### src/rtl/wb_port_arbiter_pkg.sv
// Shared definitions for the writeback port arbiter.
// Holds default widths, the $0 register index, FSM state encoding and
// requester index constants used by the top and the picker.
package wb_port_arbiter_pkg;

    localparam int unsigned ADDR_W_DEF = 5;
    localparam int unsigned CNT_W_DEF  = 8;

    // Index of the hard-wired zero register; writes to it are suppressed.
    localparam int unsigned REG_ZERO = 0;

    // Requester indices; also the value driven on the mux select.
    localparam logic REQ_ALU = 1'b0;
    localparam logic REQ_MEM = 1'b1;

    typedef enum logic {
        ST_IDLE = 1'b0,
        ST_SLOT = 1'b1
    } state_t;

endpackage

### src/rtl/wb_rr_pick.sv
// Combinational 2-way picker for the writeback arbiter.
// Ports:
//   elig     - eligible bits, [0] = ALU requester, [1] = MEM requester
//   last     - requester that won the previous grant
//   winner_c - selected requester index
//   valid_c  - at least one requester is eligible
// With RR = 1 a tie goes to the requester that did not win last;
// with RR = 0 a tie always goes to the ALU requester.
module wb_rr_pick
    import wb_port_arbiter_pkg::*;
#(
    parameter bit RR = 1'b1
) (
    input  logic [1:0] elig,
    input  logic       last,
    output logic       winner_c,
    output logic       valid_c
);

    always_comb begin
        winner_c = REQ_ALU;
        valid_c  = |elig;
        if (elig == 2'b11) begin
            winner_c = RR ? ~last : REQ_ALU;
        end else if (elig[1]) begin
            winner_c = REQ_MEM;
        end
    end

endmodule

### src/rtl/wb_port_arbiter.sv
// Arbiter for the single register-file write port shared by the ALU
// writeback (requester 0) and the load writeback (requester 1).
// Ports:
//   clk, rst        - clock and synchronous active-high reset
//   req0/addr0      - ALU write request and destination register
//   req1/addr1      - load write request and destination register
//   stall           - port unavailable; no new grant is decided
//   gnt0/gnt1       - one-cycle write slot owned by requester 0/1
//   sel             - destination/data mux select (holds in idle)
//   wr_en           - register-file write enable, suppressed for $0
//   coll_cnt        - saturating count of edges with both requesters eligible
// A winner decided at one edge owns the following cycle; all outputs are
// registered.
module wb_port_arbiter
    import wb_port_arbiter_pkg::*;
#(
    parameter int unsigned ADDR_W = ADDR_W_DEF,
    parameter bit          RR     = 1'b1,
    parameter int unsigned CNT_W  = CNT_W_DEF
) (
    input  logic              clk,
    input  logic              rst,
    input  logic              req0,
    input  logic [ADDR_W-1:0] addr0,
    input  logic              req1,
    input  logic [ADDR_W-1:0] addr1,
    input  logic              stall,
    output logic              gnt0,
    output logic              gnt1,
    output logic              sel,
    output logic              wr_en,
    output logic [CNT_W-1:0]  coll_cnt
);

    localparam logic [CNT_W-1:0]  CNT_MAX  = '1;
    localparam logic [ADDR_W-1:0] ZERO_REG = ADDR_W'(REG_ZERO);

    state_t     state;
    logic       last;
    logic [1:0] elig_c;
    logic       win_c;
    logic       win_valid_c;
    logic       grant_c;
    logic       both_c;
    logic       nz0_c;
    logic       nz1_c;

    // A request seen during its own slot is the transaction being served.
    always_comb begin
        elig_c = {req1, req0};
        case (state)
            ST_SLOT: elig_c = {req1 & ~gnt1, req0 & ~gnt0};
            default: elig_c = {req1, req0};
        endcase
    end

    assign both_c  = &elig_c;
    assign nz0_c   = (addr0 != ZERO_REG);
    assign nz1_c   = (addr1 != ZERO_REG);
    assign grant_c = win_valid_c & ~stall;

    wb_rr_pick #(
        .RR (RR)
    ) u_pick (
        .elig     (elig_c),
        .last     (last),
        .winner_c (win_c),
        .valid_c  (win_valid_c)
    );

    // FSM, round-robin pointer, registered slot outputs and collision counter.
    always_ff @(posedge clk) begin
        if (rst) begin
            state    <= ST_IDLE;
            last     <= REQ_MEM;
            gnt0     <= 1'b0;
            gnt1     <= 1'b0;
            sel      <= REQ_ALU;
            wr_en    <= 1'b0;
            coll_cnt <= '0;
        end else begin
            if (both_c && (coll_cnt != CNT_MAX)) begin
                coll_cnt <= coll_cnt + CNT_W'(1);
            end

            gnt0  <= 1'b0;
            gnt1  <= 1'b0;
            wr_en <= 1'b0;

            case (state)
                ST_IDLE, ST_SLOT: begin
                    if (grant_c) begin
                        state <= ST_SLOT;
                        last  <= win_c;
                        sel   <= win_c;
                        gnt0  <= (win_c == REQ_ALU);
                        gnt1  <= (win_c == REQ_MEM);
                        wr_en <= (win_c == REQ_MEM) ? nz1_c : nz0_c;
                    end else begin
                        state <= ST_IDLE;
                    end
                end
                default: state <= ST_IDLE;
            endcase
        end
    end

endmodule

### config.mk
export PLATFORM = asap7
export DESIGN_NAME = wb_port_arbiter
export DESIGN_NICKNAME = d
export VERILOG_FILES = /design/src/rtl/wb_port_arbiter_pkg.sv /design/src/rtl/wb_rr_pick.sv /design/src/rtl/wb_port_arbiter.sv
export SDC_FILE = /design/constraint.sdc
export NUM_CORES = 1
export LEC_CHECK = 0
export ABC_AREA = 1
export BUFFER_PORTS_ARGS = -buffer_cell BUFx2_ASAP7_75t_R
export CAP_MARGIN = 10
export CORE_ASPECT_RATIO = 0.8
export CORE_MARGIN = 1
export CORE_UTILIZATION = 40
export CORNER = TC
export CTS_BUF_LIST = BUFx2_ASAP7_75t_R BUFx4_ASAP7_75t_R BUFx8_ASAP7_75t_R
export DETAILED_ROUTE_END_ITERATION = 10
export MAX_ROUTING_LAYER = M5
export PLACE_DENSITY = 0.65
export SLEW_MARGIN = 10
export SYNTH_ARGS = -nofsm -noshare
export SYNTH_HDL_FRONTEND = slang
export SYNTH_HIERARCHICAL = 1
export SYNTH_MINIMUM_KEEP_SIZE = 0
export SYNTH_SLANG_ARGS = --single-unit
### constraint.sdc
# times in ps, capacitances in fF
create_clock -name clk -period 427 [get_ports clk]
set_input_delay 42.7 -clock clk [delete_from_list [all_inputs] [get_ports clk]]
set_output_delay 42.7 -clock clk [all_outputs]
set_load 1 [all_outputs]
Word level (Yosys, flattened, before mapping)
Cells that the tools add are included.
{"block": "classes", "eq_ne": 2, "n_bitwise": 9, "add_sub_neg": 1, "muxes": 5, "n_reduce_logical": 6}
{"cell": "$reduce_bool A5 Y1", "n": 2}
{"cell": "$add A8 B1 Y8 const B", "n": 1}
{"cell": "$ne A8 B8 Y1 const B", "n": 1}
{"cell": "$not A1 Y1", "n": 6}
{"cell": "$mux W1", "n": 4}
{"cell": "$reduce_or A2 Y1", "n": 2}
{"cell": "$and A1 B1 Y1", "n": 3}
{"cell": "$eq A2 B2 Y1 const B", "n": 1}
{"cell": "$mux W2", "n": 1}
{"cell": "$reduce_and A2 Y1", "n": 1}
{"cell": "$logic_and A1 B1 Y1", "n": 1}
{"block": "totals", "input_bits": 15, "word_cells": 30, "out_inout_bits": 12, "reg_bits": 14}

Logic depth before layout (Yosys ltp)
Gate-level depths: netlist of run 1.
{"block": "depth", "ltp_word": 7, "mapped_depth": 7, "ltp_nobuf": 7}

Hierarchy
Netlist of run 1, hierarchy kept.
{"module": "wb_port_arbiter", "area_each_um2": 11.329, "seq_area_each_um2": 4.082, "n_inst": 1, "cells_per_inst": 94}
{"module": "wb_rr_pick", "area_each_um2": 0.262, "seq_area_each_um2": 0.000, "n_inst": 1, "cells_per_inst": 3}

Worst setup path before layout of run 1
Ideal clock, no wire load.
{"block": "synth_path", "kind": "register to register", "startpoint": "register coll_cnt[0]", "endpoint": "register coll_cnt[6]", "n_path_buf": 0, "path_stages_with_launch": 8, "t_required_ps": 406.8, "setup_time_ps": 20.2, "path_slack_ps": 198.9, "arrival_time_ps": 207.9, "period_less_slack_ps": 228.1, "path_cell_list": "DFFHQNx1 NOR2x2 NAND2x2 INVx3 NAND2x1 NOR2x1 AND2x2 NOR2x2"}
{"block": "synth_between", "elab_chain_cells": 2, "elab_cells_between_ends": 3, "cone_classes": "add/sub (1); eq/ne (1); reduce/logical (1)"}
{"item": "start, declared", "line": "wb_port_arbiter.sv:32", "rtl": "output logic [CNT_W-1:0] coll_cnt"}
{"item": "start signal, assigned", "line": "wb_port_arbiter.sv:83", "rtl": "coll_cnt <= coll_cnt + CNT_W'(1);"}
{"item": "parallel branches: the longest is 2 deep, another holds $add A8 B1 Y8"}
Parallel ways; which one is timed is not known.
A chain may end at the register's enable or synchronous reset.

Worst setup path after layout of run 1
Ends and elaborated chain as after synthesis.

==> metrics.yaml, run 1 <==
run_status:
  status: "finished, final reports clean"
drt:
  route.antenna.remaining_nets: 0
  wl_m4_um: 12
  first_pass_iters: 2
  wl_per_cell_um: 1.09
  m2_length_um: 76
  drc: 0
  initialDrtViolationCount: 7
  routed_wl_um: 174
  dr_wl_m3_um: 65
  vias: 817
  via_per_inst: 5.14
placed_design:
  port_buffers: 26
  hpwl_um: 155
  placed_area_um2: 14.4
  gp_congestion: 0.496
power:
  p_total_mw: 0.0715
  powerDensity_nw_per_um2: 4890
  ir_worst_vdd_mv: 1.21
  leakagePower_nw: 12.1
layout:
  area_delta_synth_final_pct: 26.2
  seqCellArea_um2: 4.08
  final_cell_mix: "29 x BUFx2, 18 x INVx1, 14 x DFFHQNx1"
  multi_input_area_um2: 6.46
  mostFrequentLayoutCell: "BUFx2"
  drive_gt1_frac: 0.392
  fin_util: 0.536
  n_antenna_cell: 0
  fin_area_um2: 14.6
  nNetsFinal: 142
  fillCellCount: 155
sta:
  finClkSkew_ps: 2.64
  setup_tns_ps: 0
  post-route-period-util: 0.549
  finalHoldViolations: 0
  slew_violations: 0
  rsz0062_at_grt: "no"
  slew_headroom: 0.786
  setup_viol: 0
  worst_slew_pin_slew_ps: 68.6
  clock.fmax_mhz: 4260
  period_minus_slack_ps: 235
clocking:
  cts_hold_buf: 0
  cts_setup_buffers: 0
  cts_root_buffer: "BUFx2"
  htreeDepth: 1
  cts_tree: "built"
  cts_buffer_depth: 2
  insertion_delay_ps: 41
  numCtsBuffers: 3
  cts.sinks: 14
  clkTransAtPathRegs_ps: 23
  cts_resized: 0
setup_path:
  critPathSlowestCell: "DFFHQNx1"
  arrival_ps: 264
  path_class: "register to register"
  critPathCaptureType: "register"
  crit_chain: "NOR2x2 -> NAND2x2 -> INVx3 -> NAND2x1 -> NOR2x1 -> AND2x2 -> NOR2x2"
  cp_max_fo: 5
  crit_top_cell: "NOR2x2"
  r2r.worst_path.cells: 7
  start_kind: "register"
  crit_path_max_incr_delay_ps: 79
  cp.required_ps: 457
synthesis:
  seq_area_frac_synth: 0.352
  synth_area_per_cell_um2: 0.119
  synth_nets: 112
  netlist_area_um2: 11.6
  ys_types: 19
  synth_cells: 97
  yosys-top-cells-area: "DFFHQNx1 35%, NAND2x1 9.8%, AOI21x1 9.1%"
  synth_seq_cells: 14
  synthDominantCellAreaShare: 0.352
  yosys_warnings: 33
  synth.largest_area_cell: "DFFHQNx1"
floorplanning:
  io_pins: 27
  die_h_um: 6.81
  die_area_um2: 54.6
  start_util: 0.425
  num_rows: 17
  core_region_area_um2: 27.3
  die_w_um: 8.02
global_route:
  grt_pass1_vias: 807
  gr-total-overflow: 0
  grt.total_usage: 0.0569
  grt_pass1_wl_um: 303
  grt_max_degree: 9
worst_hold_path:
  min_delay_path_depth: 2
  hold_class: "primary input to register"
job:
  max_cap_viol_count: 0
## registers in the layout (all words and copies together), names as in the netlist
| signal | flops |
|---|---|
| coll_cnt | 8 |
| gnt0 | 1 |
| gnt1 | 1 |
| last | 1 |
| sel | 1 |
| state | 1 |
| wr_en | 1 |
## per-layer routing
layer  GRT usage  vias to the layer above  share of wire
M4        0.0230                       21          0.069
M6             -                        0              0
M1             -                      353              -
M3        0.0750                       41           0.37
M5        0.0215                        0           0.11
M2        0.0959                      402           0.44
M7             -                        -              0
## logic make-up after synthesis
group | share of synthesized area
simple gates | 0.303
compound gates | 0.213
buf+inv | 0.0906
flops | 0.352
xor+xnor | 0.0415
## synthesized netlist by cell type
library cell	n
OAI21x1	8
AOI21x1	9
INVx3	1
NOR3x1	1
INVx1	18
OR2x2	3
OA21x2	3
AO21x1	2
NOR2x1	6
NOR2x2	4
BUFx2	1
AND2x2	3
DFFHQNx1	14
NAND2x2	1
INVx2	2
OR3x1	2
AND3x1	3
NAND2x1	13
XOR2x2	3
## worst max-delay path, delay by kind of cell (launching register included)
kind                   cells  cell delay, ps
buffers and inverters      1              13
flip-flops                 1              79
AND/OR/NAND/NOR            6             130
## stage by stage
stage | instances | setup slack, ps | hold WS, ps
after floorplan | 97 | 199 | 52.8
after global placement | 156 | 194 | 57.5
after detailed placement | 156 | 191 | 58.6
after CTS | 159 | 193 | 21.0
after global routing | 159 | 183 | 21.1
final | 159 | 192 | 22.4
## power breakdown
group | internal [mW] | switching [mW]
Sequential | 0.0401 | 0.00128
Combinational | 0.00574 | 0.00592
Clock | 0.00728 | 0.0111
Total | 0.0531 | 0.0183
## cell type report
cell class	instances	area share
tap	34	0.0678
inverter	21	0.0668
timing repair buffer	26	0.130
clock buffer	3	0.0150
multi-input combinational	61	0.442
sequential	14	0.279
## worst paths after layout
kind	start	end	slack [ps]
worst max-delay path	coll_cnt[0]	coll_cnt[6]	192
worst min-delay path	rst	coll_cnt[4]	22
worst max register to register	coll_cnt[0]	coll_cnt[6]	192
worst min register to register	coll_cnt[2]	coll_cnt[2]	58
Note: power is estimated with default switching activity, not from simulation.
==> run 2, diff against run 1 <==
==> constraint.sdc (replaced) <==
# times in ps, capacitances in fF
create_clock -name clk -period 230 [get_ports clk]
set_input_delay 23 -clock clk [delete_from_list [all_inputs] [get_ports clk]]
set_output_delay 23 -clock clk [all_outputs]
set_load 1 [all_outputs]
==> run 2 against run 1 <==
Core utilization rose by 1.3 points. Via count fell by 1.2%. Clock skew rose by 0.31 ps. Power rose by 87%. Global-route usage barely moved. Maximum frequency rose by 9.1%. Flip-flop and latch count did not move. Clock-buffer cell count did not move. Critical path depth did not move. Critical endpoint unchanged.
==> metrics.yaml, run 2 (synthesis gave the netlist of run 1 again) <==
layout:
  fillCellCount: 171  # was 155
  mostFrequentLayoutCell: "BUFx2"  # unchanged
  drive_gt1_frac: 0.411  # was 0.392
  largest_reg_flops: 8  # unchanged
  area_delta_synth_final_pct: 29.2  # was 26.2%
  final_cells: 163  # was 159
  top_register: "coll_cnt"  # unchanged
  fin_util: 0.549  # was 0.536
  n_antenna_cell: 0  # unchanged
  final_cell_mix: "29 x BUFx2, 18 x INVx1, 14 x DFFHQNx1"  # unchanged
  fin_area_um2: 15.0  # was 14.6 µm²
  nNetsFinal: 146  # was 142
sta:
  slew_headroom: 0.777  # was 0.786
  rsz0062_at_grt: "no"  # unchanged
  whs_ps: 2.55  # was 22.4 ps
  slew_violations: 0  # unchanged
  finClkSkew_ps: 2.94  # was 2.64 ps
  post-route-period-util: 0.935  # was 0.549
  clock.fmax_mhz: 4650  # was 4260 MHz
  worst_slew_pin_slew_ps: 71.2  # was 68.6 ps
  period_minus_slack_ps: 215  # was 235 ps
  fin_ws_ps: 14.9  # was 192 ps
  setup_tns_ps: 0  # unchanged
  finalHoldViolations: 0  # unchanged
  setup_viol: 0  # unchanged
global_route:
  grt_pass1_wl_um: 302  # was 303 µm
  grt_pass1_vias: 806  # was 807
  grt_max_degree: 9  # unchanged
  gr-total-overflow: 0  # unchanged
  grt.total_usage: 0.0571  # was 0.0569
floorplanning:
  num_rows: 17  # unchanged
  io_pins: 27  # unchanged
  core_region_area_um2: 27.3  # unchanged
  die_area_um2: 54.6  # unchanged
  die_w_um: 8.02  # unchanged
  start_util: 0.425  # unchanged
  die_h_um: 6.81  # unchanged
drt:
  route.antenna.remaining_nets: 0  # unchanged
  first_pass_iters: 2  # unchanged
  routed_wl_um: 178  # was 174 µm
  initialDrtViolationCount: 14  # was 7
  wl_per_cell_um: 1.09  # about the same
  via_per_inst: 4.95  # was 5.14
  vias: 807  # was 817
  drc: 0  # unchanged
setup_path:
  critPathCaptureType: "register"  # unchanged
  r2r-start: "coll_cnt[1]"  # was coll_cnt[0]
  cp_max_fo: 5  # unchanged
  path_delay_family: "simple AND/OR/NAND/NOR gates"  # unchanged
  crit_chain: "NOR2x2 -> NAND2x2 -> INVx3 -> NAND2x1 -> NOR2x1 -> AND2x2 -> NOR2x2"  # unchanged
  worst_setup_path_startpoint: "coll_cnt[1]"  # was coll_cnt[0]
  cp.required_ps: 259  # was 457 ps
  crit_top_cell: "NOR2x2"  # unchanged
  worst-path-buf-inv: 1  # unchanged
  crit_path_max_incr_delay_ps: 70  # was 79 ps
  path_class: "register to register"  # unchanged
  start_kind: "register"  # unchanged
  arrival_ps: 244  # was 264 ps
  critPathSlowestCell: "DFFHQNx1"  # unchanged
clocking:
  htreeDepth: 1  # unchanged
  cts_setup_buffers: 0  # unchanged
  cts_hold_buf: 0  # unchanged
  cts_root_buffer: "BUFx2"  # unchanged
  clkTransAtPathRegs_ps: 23  # about the same
  cts.sinks: 14  # unchanged
  numCtsBuffers: 3  # unchanged
  cts_buffer_depth: 2  # unchanged
  cts_resized: 0  # unchanged
  insertion_delay_ps: 41  # about the same
  cts_tree: "built"  # unchanged
power:
  leakagePower_nw: 12.8  # was 12.1 nW
  powerDensity_nw_per_um2: 8920  # was 4890 nW/µm²
  p_total_mw: 0.134  # was 0.0715 mW
  ir_worst_vdd_mv: 2.65  # was 1.21 mV
worst_hold_path:
  hold_path_startpoint: "rst"  # unchanged
  hold_class: "primary input to register"  # unchanged
placed_design:
  pre_cts_slack_ps: 13.3  # was 191 ps
  placed_area_um2: 14.8  # was 14.4 µm²
  gp_congestion: 0.508  # was 0.496
  place_inst: 160  # was 156
  hpwl_um: 160  # was 155 µm
  port_buffers: 26  # unchanged
job:
  max_cap_viol_count: 0  # unchanged
run_status:
  status: "finished, final reports clean"  # unchanged
==> run 2: path summary, 6_finish.rpt <==
path	to	slack, ps	depth (start not counted)
max	coll_cnt[6]	15	7
min	coll_cnt[1]	3	2
max reg2reg	coll_cnt[6]	15	7
min reg2reg	coll_cnt[7]	58	1
==> run 2: layer usage <==
metal,global-route usage,routed length (µm),vias up
M1,-,-,361
M2,0.0951,78,391
M3,0.0775,71,34
M4,0.0244,10,21
M5,0.0180,17,0
M6,-,0,0
M7,-,0,-
==> run 2: cell type report <==
type                       instances  area [µm²]  share of cell area
clock buffer                       3       0.219              0.0146
inverter                          21       0.977              0.0652
multi-input combinational         61        6.46               0.431
sequential                        14        4.08               0.273
tap                               34       0.991              0.0662
timing repair buffer              30        2.25               0.150
==> run 2: report_power, final <==
part | leakage [nW] | switching, mW | internal, mW
Clock | 0.205 | 0.0205 | 0.0135
Sequential | 3.10 | 0.00187 | 0.0745
Combinational | 9.52 | 0.0118 | 0.0115
Total | 12.8 | 0.0341 | 0.0994
==> run 3, diff against run 2 <==
--- a/config.mk
+++ b/config.mk
@@ -10,12 +10,12 @@
 export CAP_MARGIN = 10
 export CORE_ASPECT_RATIO = 0.8
 export CORE_MARGIN = 1
-export CORE_UTILIZATION = 40
+export CORE_UTILIZATION = 53
 export CORNER = TC
-export CTS_BUF_LIST = BUFx2_ASAP7_75t_R BUFx4_ASAP7_75t_R BUFx8_ASAP7_75t_R
+export CTS_BUF_LIST = BUFx4_ASAP7_75t_R
 export DETAILED_ROUTE_END_ITERATION = 10
 export MAX_ROUTING_LAYER = M5
-export PLACE_DENSITY = 0.65
+export PLACE_DENSITY = 0.82
 export SLEW_MARGIN = 10
 export SYNTH_ARGS = -nofsm -noshare
 export SYNTH_HDL_FRONTEND = slang
==> run 3 against run 2 <==
Sequential share of layout area down 0.31 points. First-iteration DRC count down 36%. Critical path type unchanged. Clock skew down 1.1 ps. Non-clock buffer count up 2. Worst hold slack better by 8.5 ps. Power up 12%. Global-route usage up 2.4 points. Core utilization up 17 points. Flip-flop and latch count unchanged.
==> metrics.yaml, run 3 (synthesis gave the netlist of run 1 again) <==
layout:
  area_delta_synth_final_pct: 30.7  # was 29.2%
  fillCellCount: 123  # was 171
  fin_area_um2: 15.1  # was 15.0 µm²
  nNetsFinal: 148  # was 146
  n_antenna_cell: 0  # unchanged
  largest_reg_flops: 8  # unchanged
  mostFrequentLayoutCell: "BUFx2"  # unchanged
  top_register: "coll_cnt"  # unchanged
  seqCellArea_um2: 4.08  # unchanged
  fin_util: 0.722  # was 0.549
  final_cell_mix: "28 x BUFx2, 18 x INVx1, 14 x DFFHQNx1"  # was 29 x BUFx2, 18 x INVx1, 14 x DFFHQNx1
  drive_gt1_frac: 0.424  # was 0.411
  multi_input_area_um2: 6.46  # unchanged
setup_path:
  worst-path-stages: 7  # unchanged
  cp.required_ps: 270  # was 259 ps
  worst-path-buf-inv: 1  # unchanged
  crit_path_max_incr_delay_ps: 70  # about the same
  arrival_ps: 257  # was 244 ps
  critPathCaptureType: "register"  # unchanged
  path_delay_family: "simple AND/OR/NAND/NOR gates"  # unchanged
  critPathSlowestCell: "DFFHQNx1"  # unchanged
  r2r.worst_path.cells: 7  # unchanged
  start_kind: "register"  # unchanged
  crit_chain: "NOR2x2 -> NAND2x2 -> INVx3 -> NAND2x1 -> NOR2x1 -> AND2x2 -> NOR2x2"  # unchanged
  crit_top_cell: "NOR2x2"  # unchanged
  cp_max_fo: 5  # unchanged
  path_class: "register to register"  # unchanged
clocking:
  insertion_delay_ps: 49  # was 41 ps
  htreeDepth: 1  # unchanged
  cts_root_buffer: "BUFx4"  # was BUFx2
  clkTransAtPathRegs_ps: 18  # was 23 ps
  cts_setup_buffers: 0  # unchanged
  cts.sinks: 14  # unchanged
  numCtsBuffers: 3  # unchanged
  cts_buffer_depth: 2  # unchanged
  cts_tree: "built"  # unchanged
floorplanning:
  core_region_area_um2: 21.0  # was 27.3 µm²
  num_rows: 15  # was 17
  die_area_um2: 44.7  # was 54.6 µm²
  die_w_um: 7.23  # was 8.02 µm
  io_pins: 27  # unchanged
  start_util: 0.552  # was 0.425
  die_h_um: 6.18  # was 6.81 µm
global_route:
  grt_pass1_vias: 887  # was 806
  grt_max_degree: 9  # unchanged
  grt_pass1_wl_um: 345  # was 302 µm
  gr-total-overflow: 0  # unchanged
  grt.total_usage: 0.0809  # was 0.0571
worst_hold_path:
  min_delay_path_depth: 3  # was 2
  hold_class: "primary input to register"  # unchanged
job:
  max_cap_viol_count: 0  # unchanged
placed_design:
  port_buffers: 26  # unchanged
  gp_congestion: 0.506  # was 0.508
  pre_cts_slack_ps: 11.1  # was 13.3 ps
  placed_area_um2: 14.6  # was 14.8 µm²
  hpwl_um: 170  # was 160 µm
drt:
  wl_m4_um: 15  # was 10 µm
  wl_per_cell_um: 1.19  # was 1.09 µm
  first_pass_iters: 2  # unchanged
  m2_length_um: 74  # was 78 µm
  dr_wl_m3_um: 82  # was 71 µm
  initialDrtViolationCount: 9  # was 14
  via_per_inst: 5.21  # was 4.95
  routed_wl_um: 192  # was 178 µm
  route.antenna.remaining_nets: 0  # unchanged
  vias: 844  # was 807
  drc: 0  # unchanged
sta:
  setup_tns_ps: 0  # unchanged
  finClkSkew_ps: 1.81  # was 2.94 ps
  slew_headroom: 0.789  # was 0.777
  slew_violations: 0  # unchanged
  finalHoldViolations: 0  # unchanged
  clock.fmax_mhz: 4590  # was 4650 MHz
  fin_ws_ps: 12.3  # was 14.9 ps
  period_minus_slack_ps: 218  # was 215 ps
  setup_viol: 0  # unchanged
  rsz0062_at_grt: "no"  # unchanged
  worst_slew_pin_slew_ps: 67.6  # was 71.2 ps
  post-route-period-util: 0.946  # was 0.935
run_status:
  status: "finished, final reports clean"  # unchanged
power:
  ir_worst_vdd_mv: 4.55  # was 2.65 mV
  leakagePower_nw: 13.2  # was 12.8 nW
  powerDensity_nw_per_um2: 9840  # was 8920 nW/µm²
-- run 3: cell count changes in the layout (fill, tap and decap cells not counted) --
cell and change:
BUFx2 -1, BUFx4 +3, INVx2 +1
-- run 3: cell type report --
class / instances / share of cell area
multi-input cells: 61 / 0.426
well taps: 30 / 0.0577
inverters: 21 / 0.0645
repair buffers: 32 / 0.158
clock inverters: 1 / 0.00385
flip-flops and latches: 14 / 0.269
clock buffers: 3 / 0.0202
-- run 3: through the flow --
step / hold WS [ps] / power [mW] / cells
floorplan: 33.1 / 0.0947 / 97
global placement: 49.6 / 0.102 / 156
detailed placement: 49.7 / 0.103 / 156
CTS: 10.7 / 0.150 / 162
global route: 11.6 / 0.153 / 162
finish: 11.1 / 0.149 / 162
-- run 3: path summary, 6_finish.rpt --
check | endpoint | from | slack [ps]
max | coll_cnt[6] | coll_cnt[1] | 12
min reg2reg | coll_cnt[7] | coll_cnt[7] | 59
max reg2reg | coll_cnt[6] | coll_cnt[1] | 12
min | coll_cnt[3] | rst | 11
-- run 3: tightest hold or removal path: stages --
cell,delay (ps)
BUFx2,13
BUFx2,26
AOI21x1,11
-- run 3: power breakdown --
group	switching (mW)	internal, mW	total [mW]	leakage (nW)
registers	0.00192	0.0748	0.0767	3.10
logic	0.0120	0.0119	0.0239	9.65
clock network	0.0238	0.0246	0.0485	0.409
-- run 3: layer usage --
metal,vias up,share of wire,GRT usage
M1,366,-,-
M2,413,0.39,0.134
M3,42,0.43,0.114
M4,23,0.078,0.0287
M5,0,0.099,0.0294
M6,0,0,-
M7,-,0,-
-- run 3: what timing repair did --
item                                   in CTS  in global routing
endpoints found under the hold margin       6                  0
gates resized for setup                     0                  0
hold buffers                                2                  0
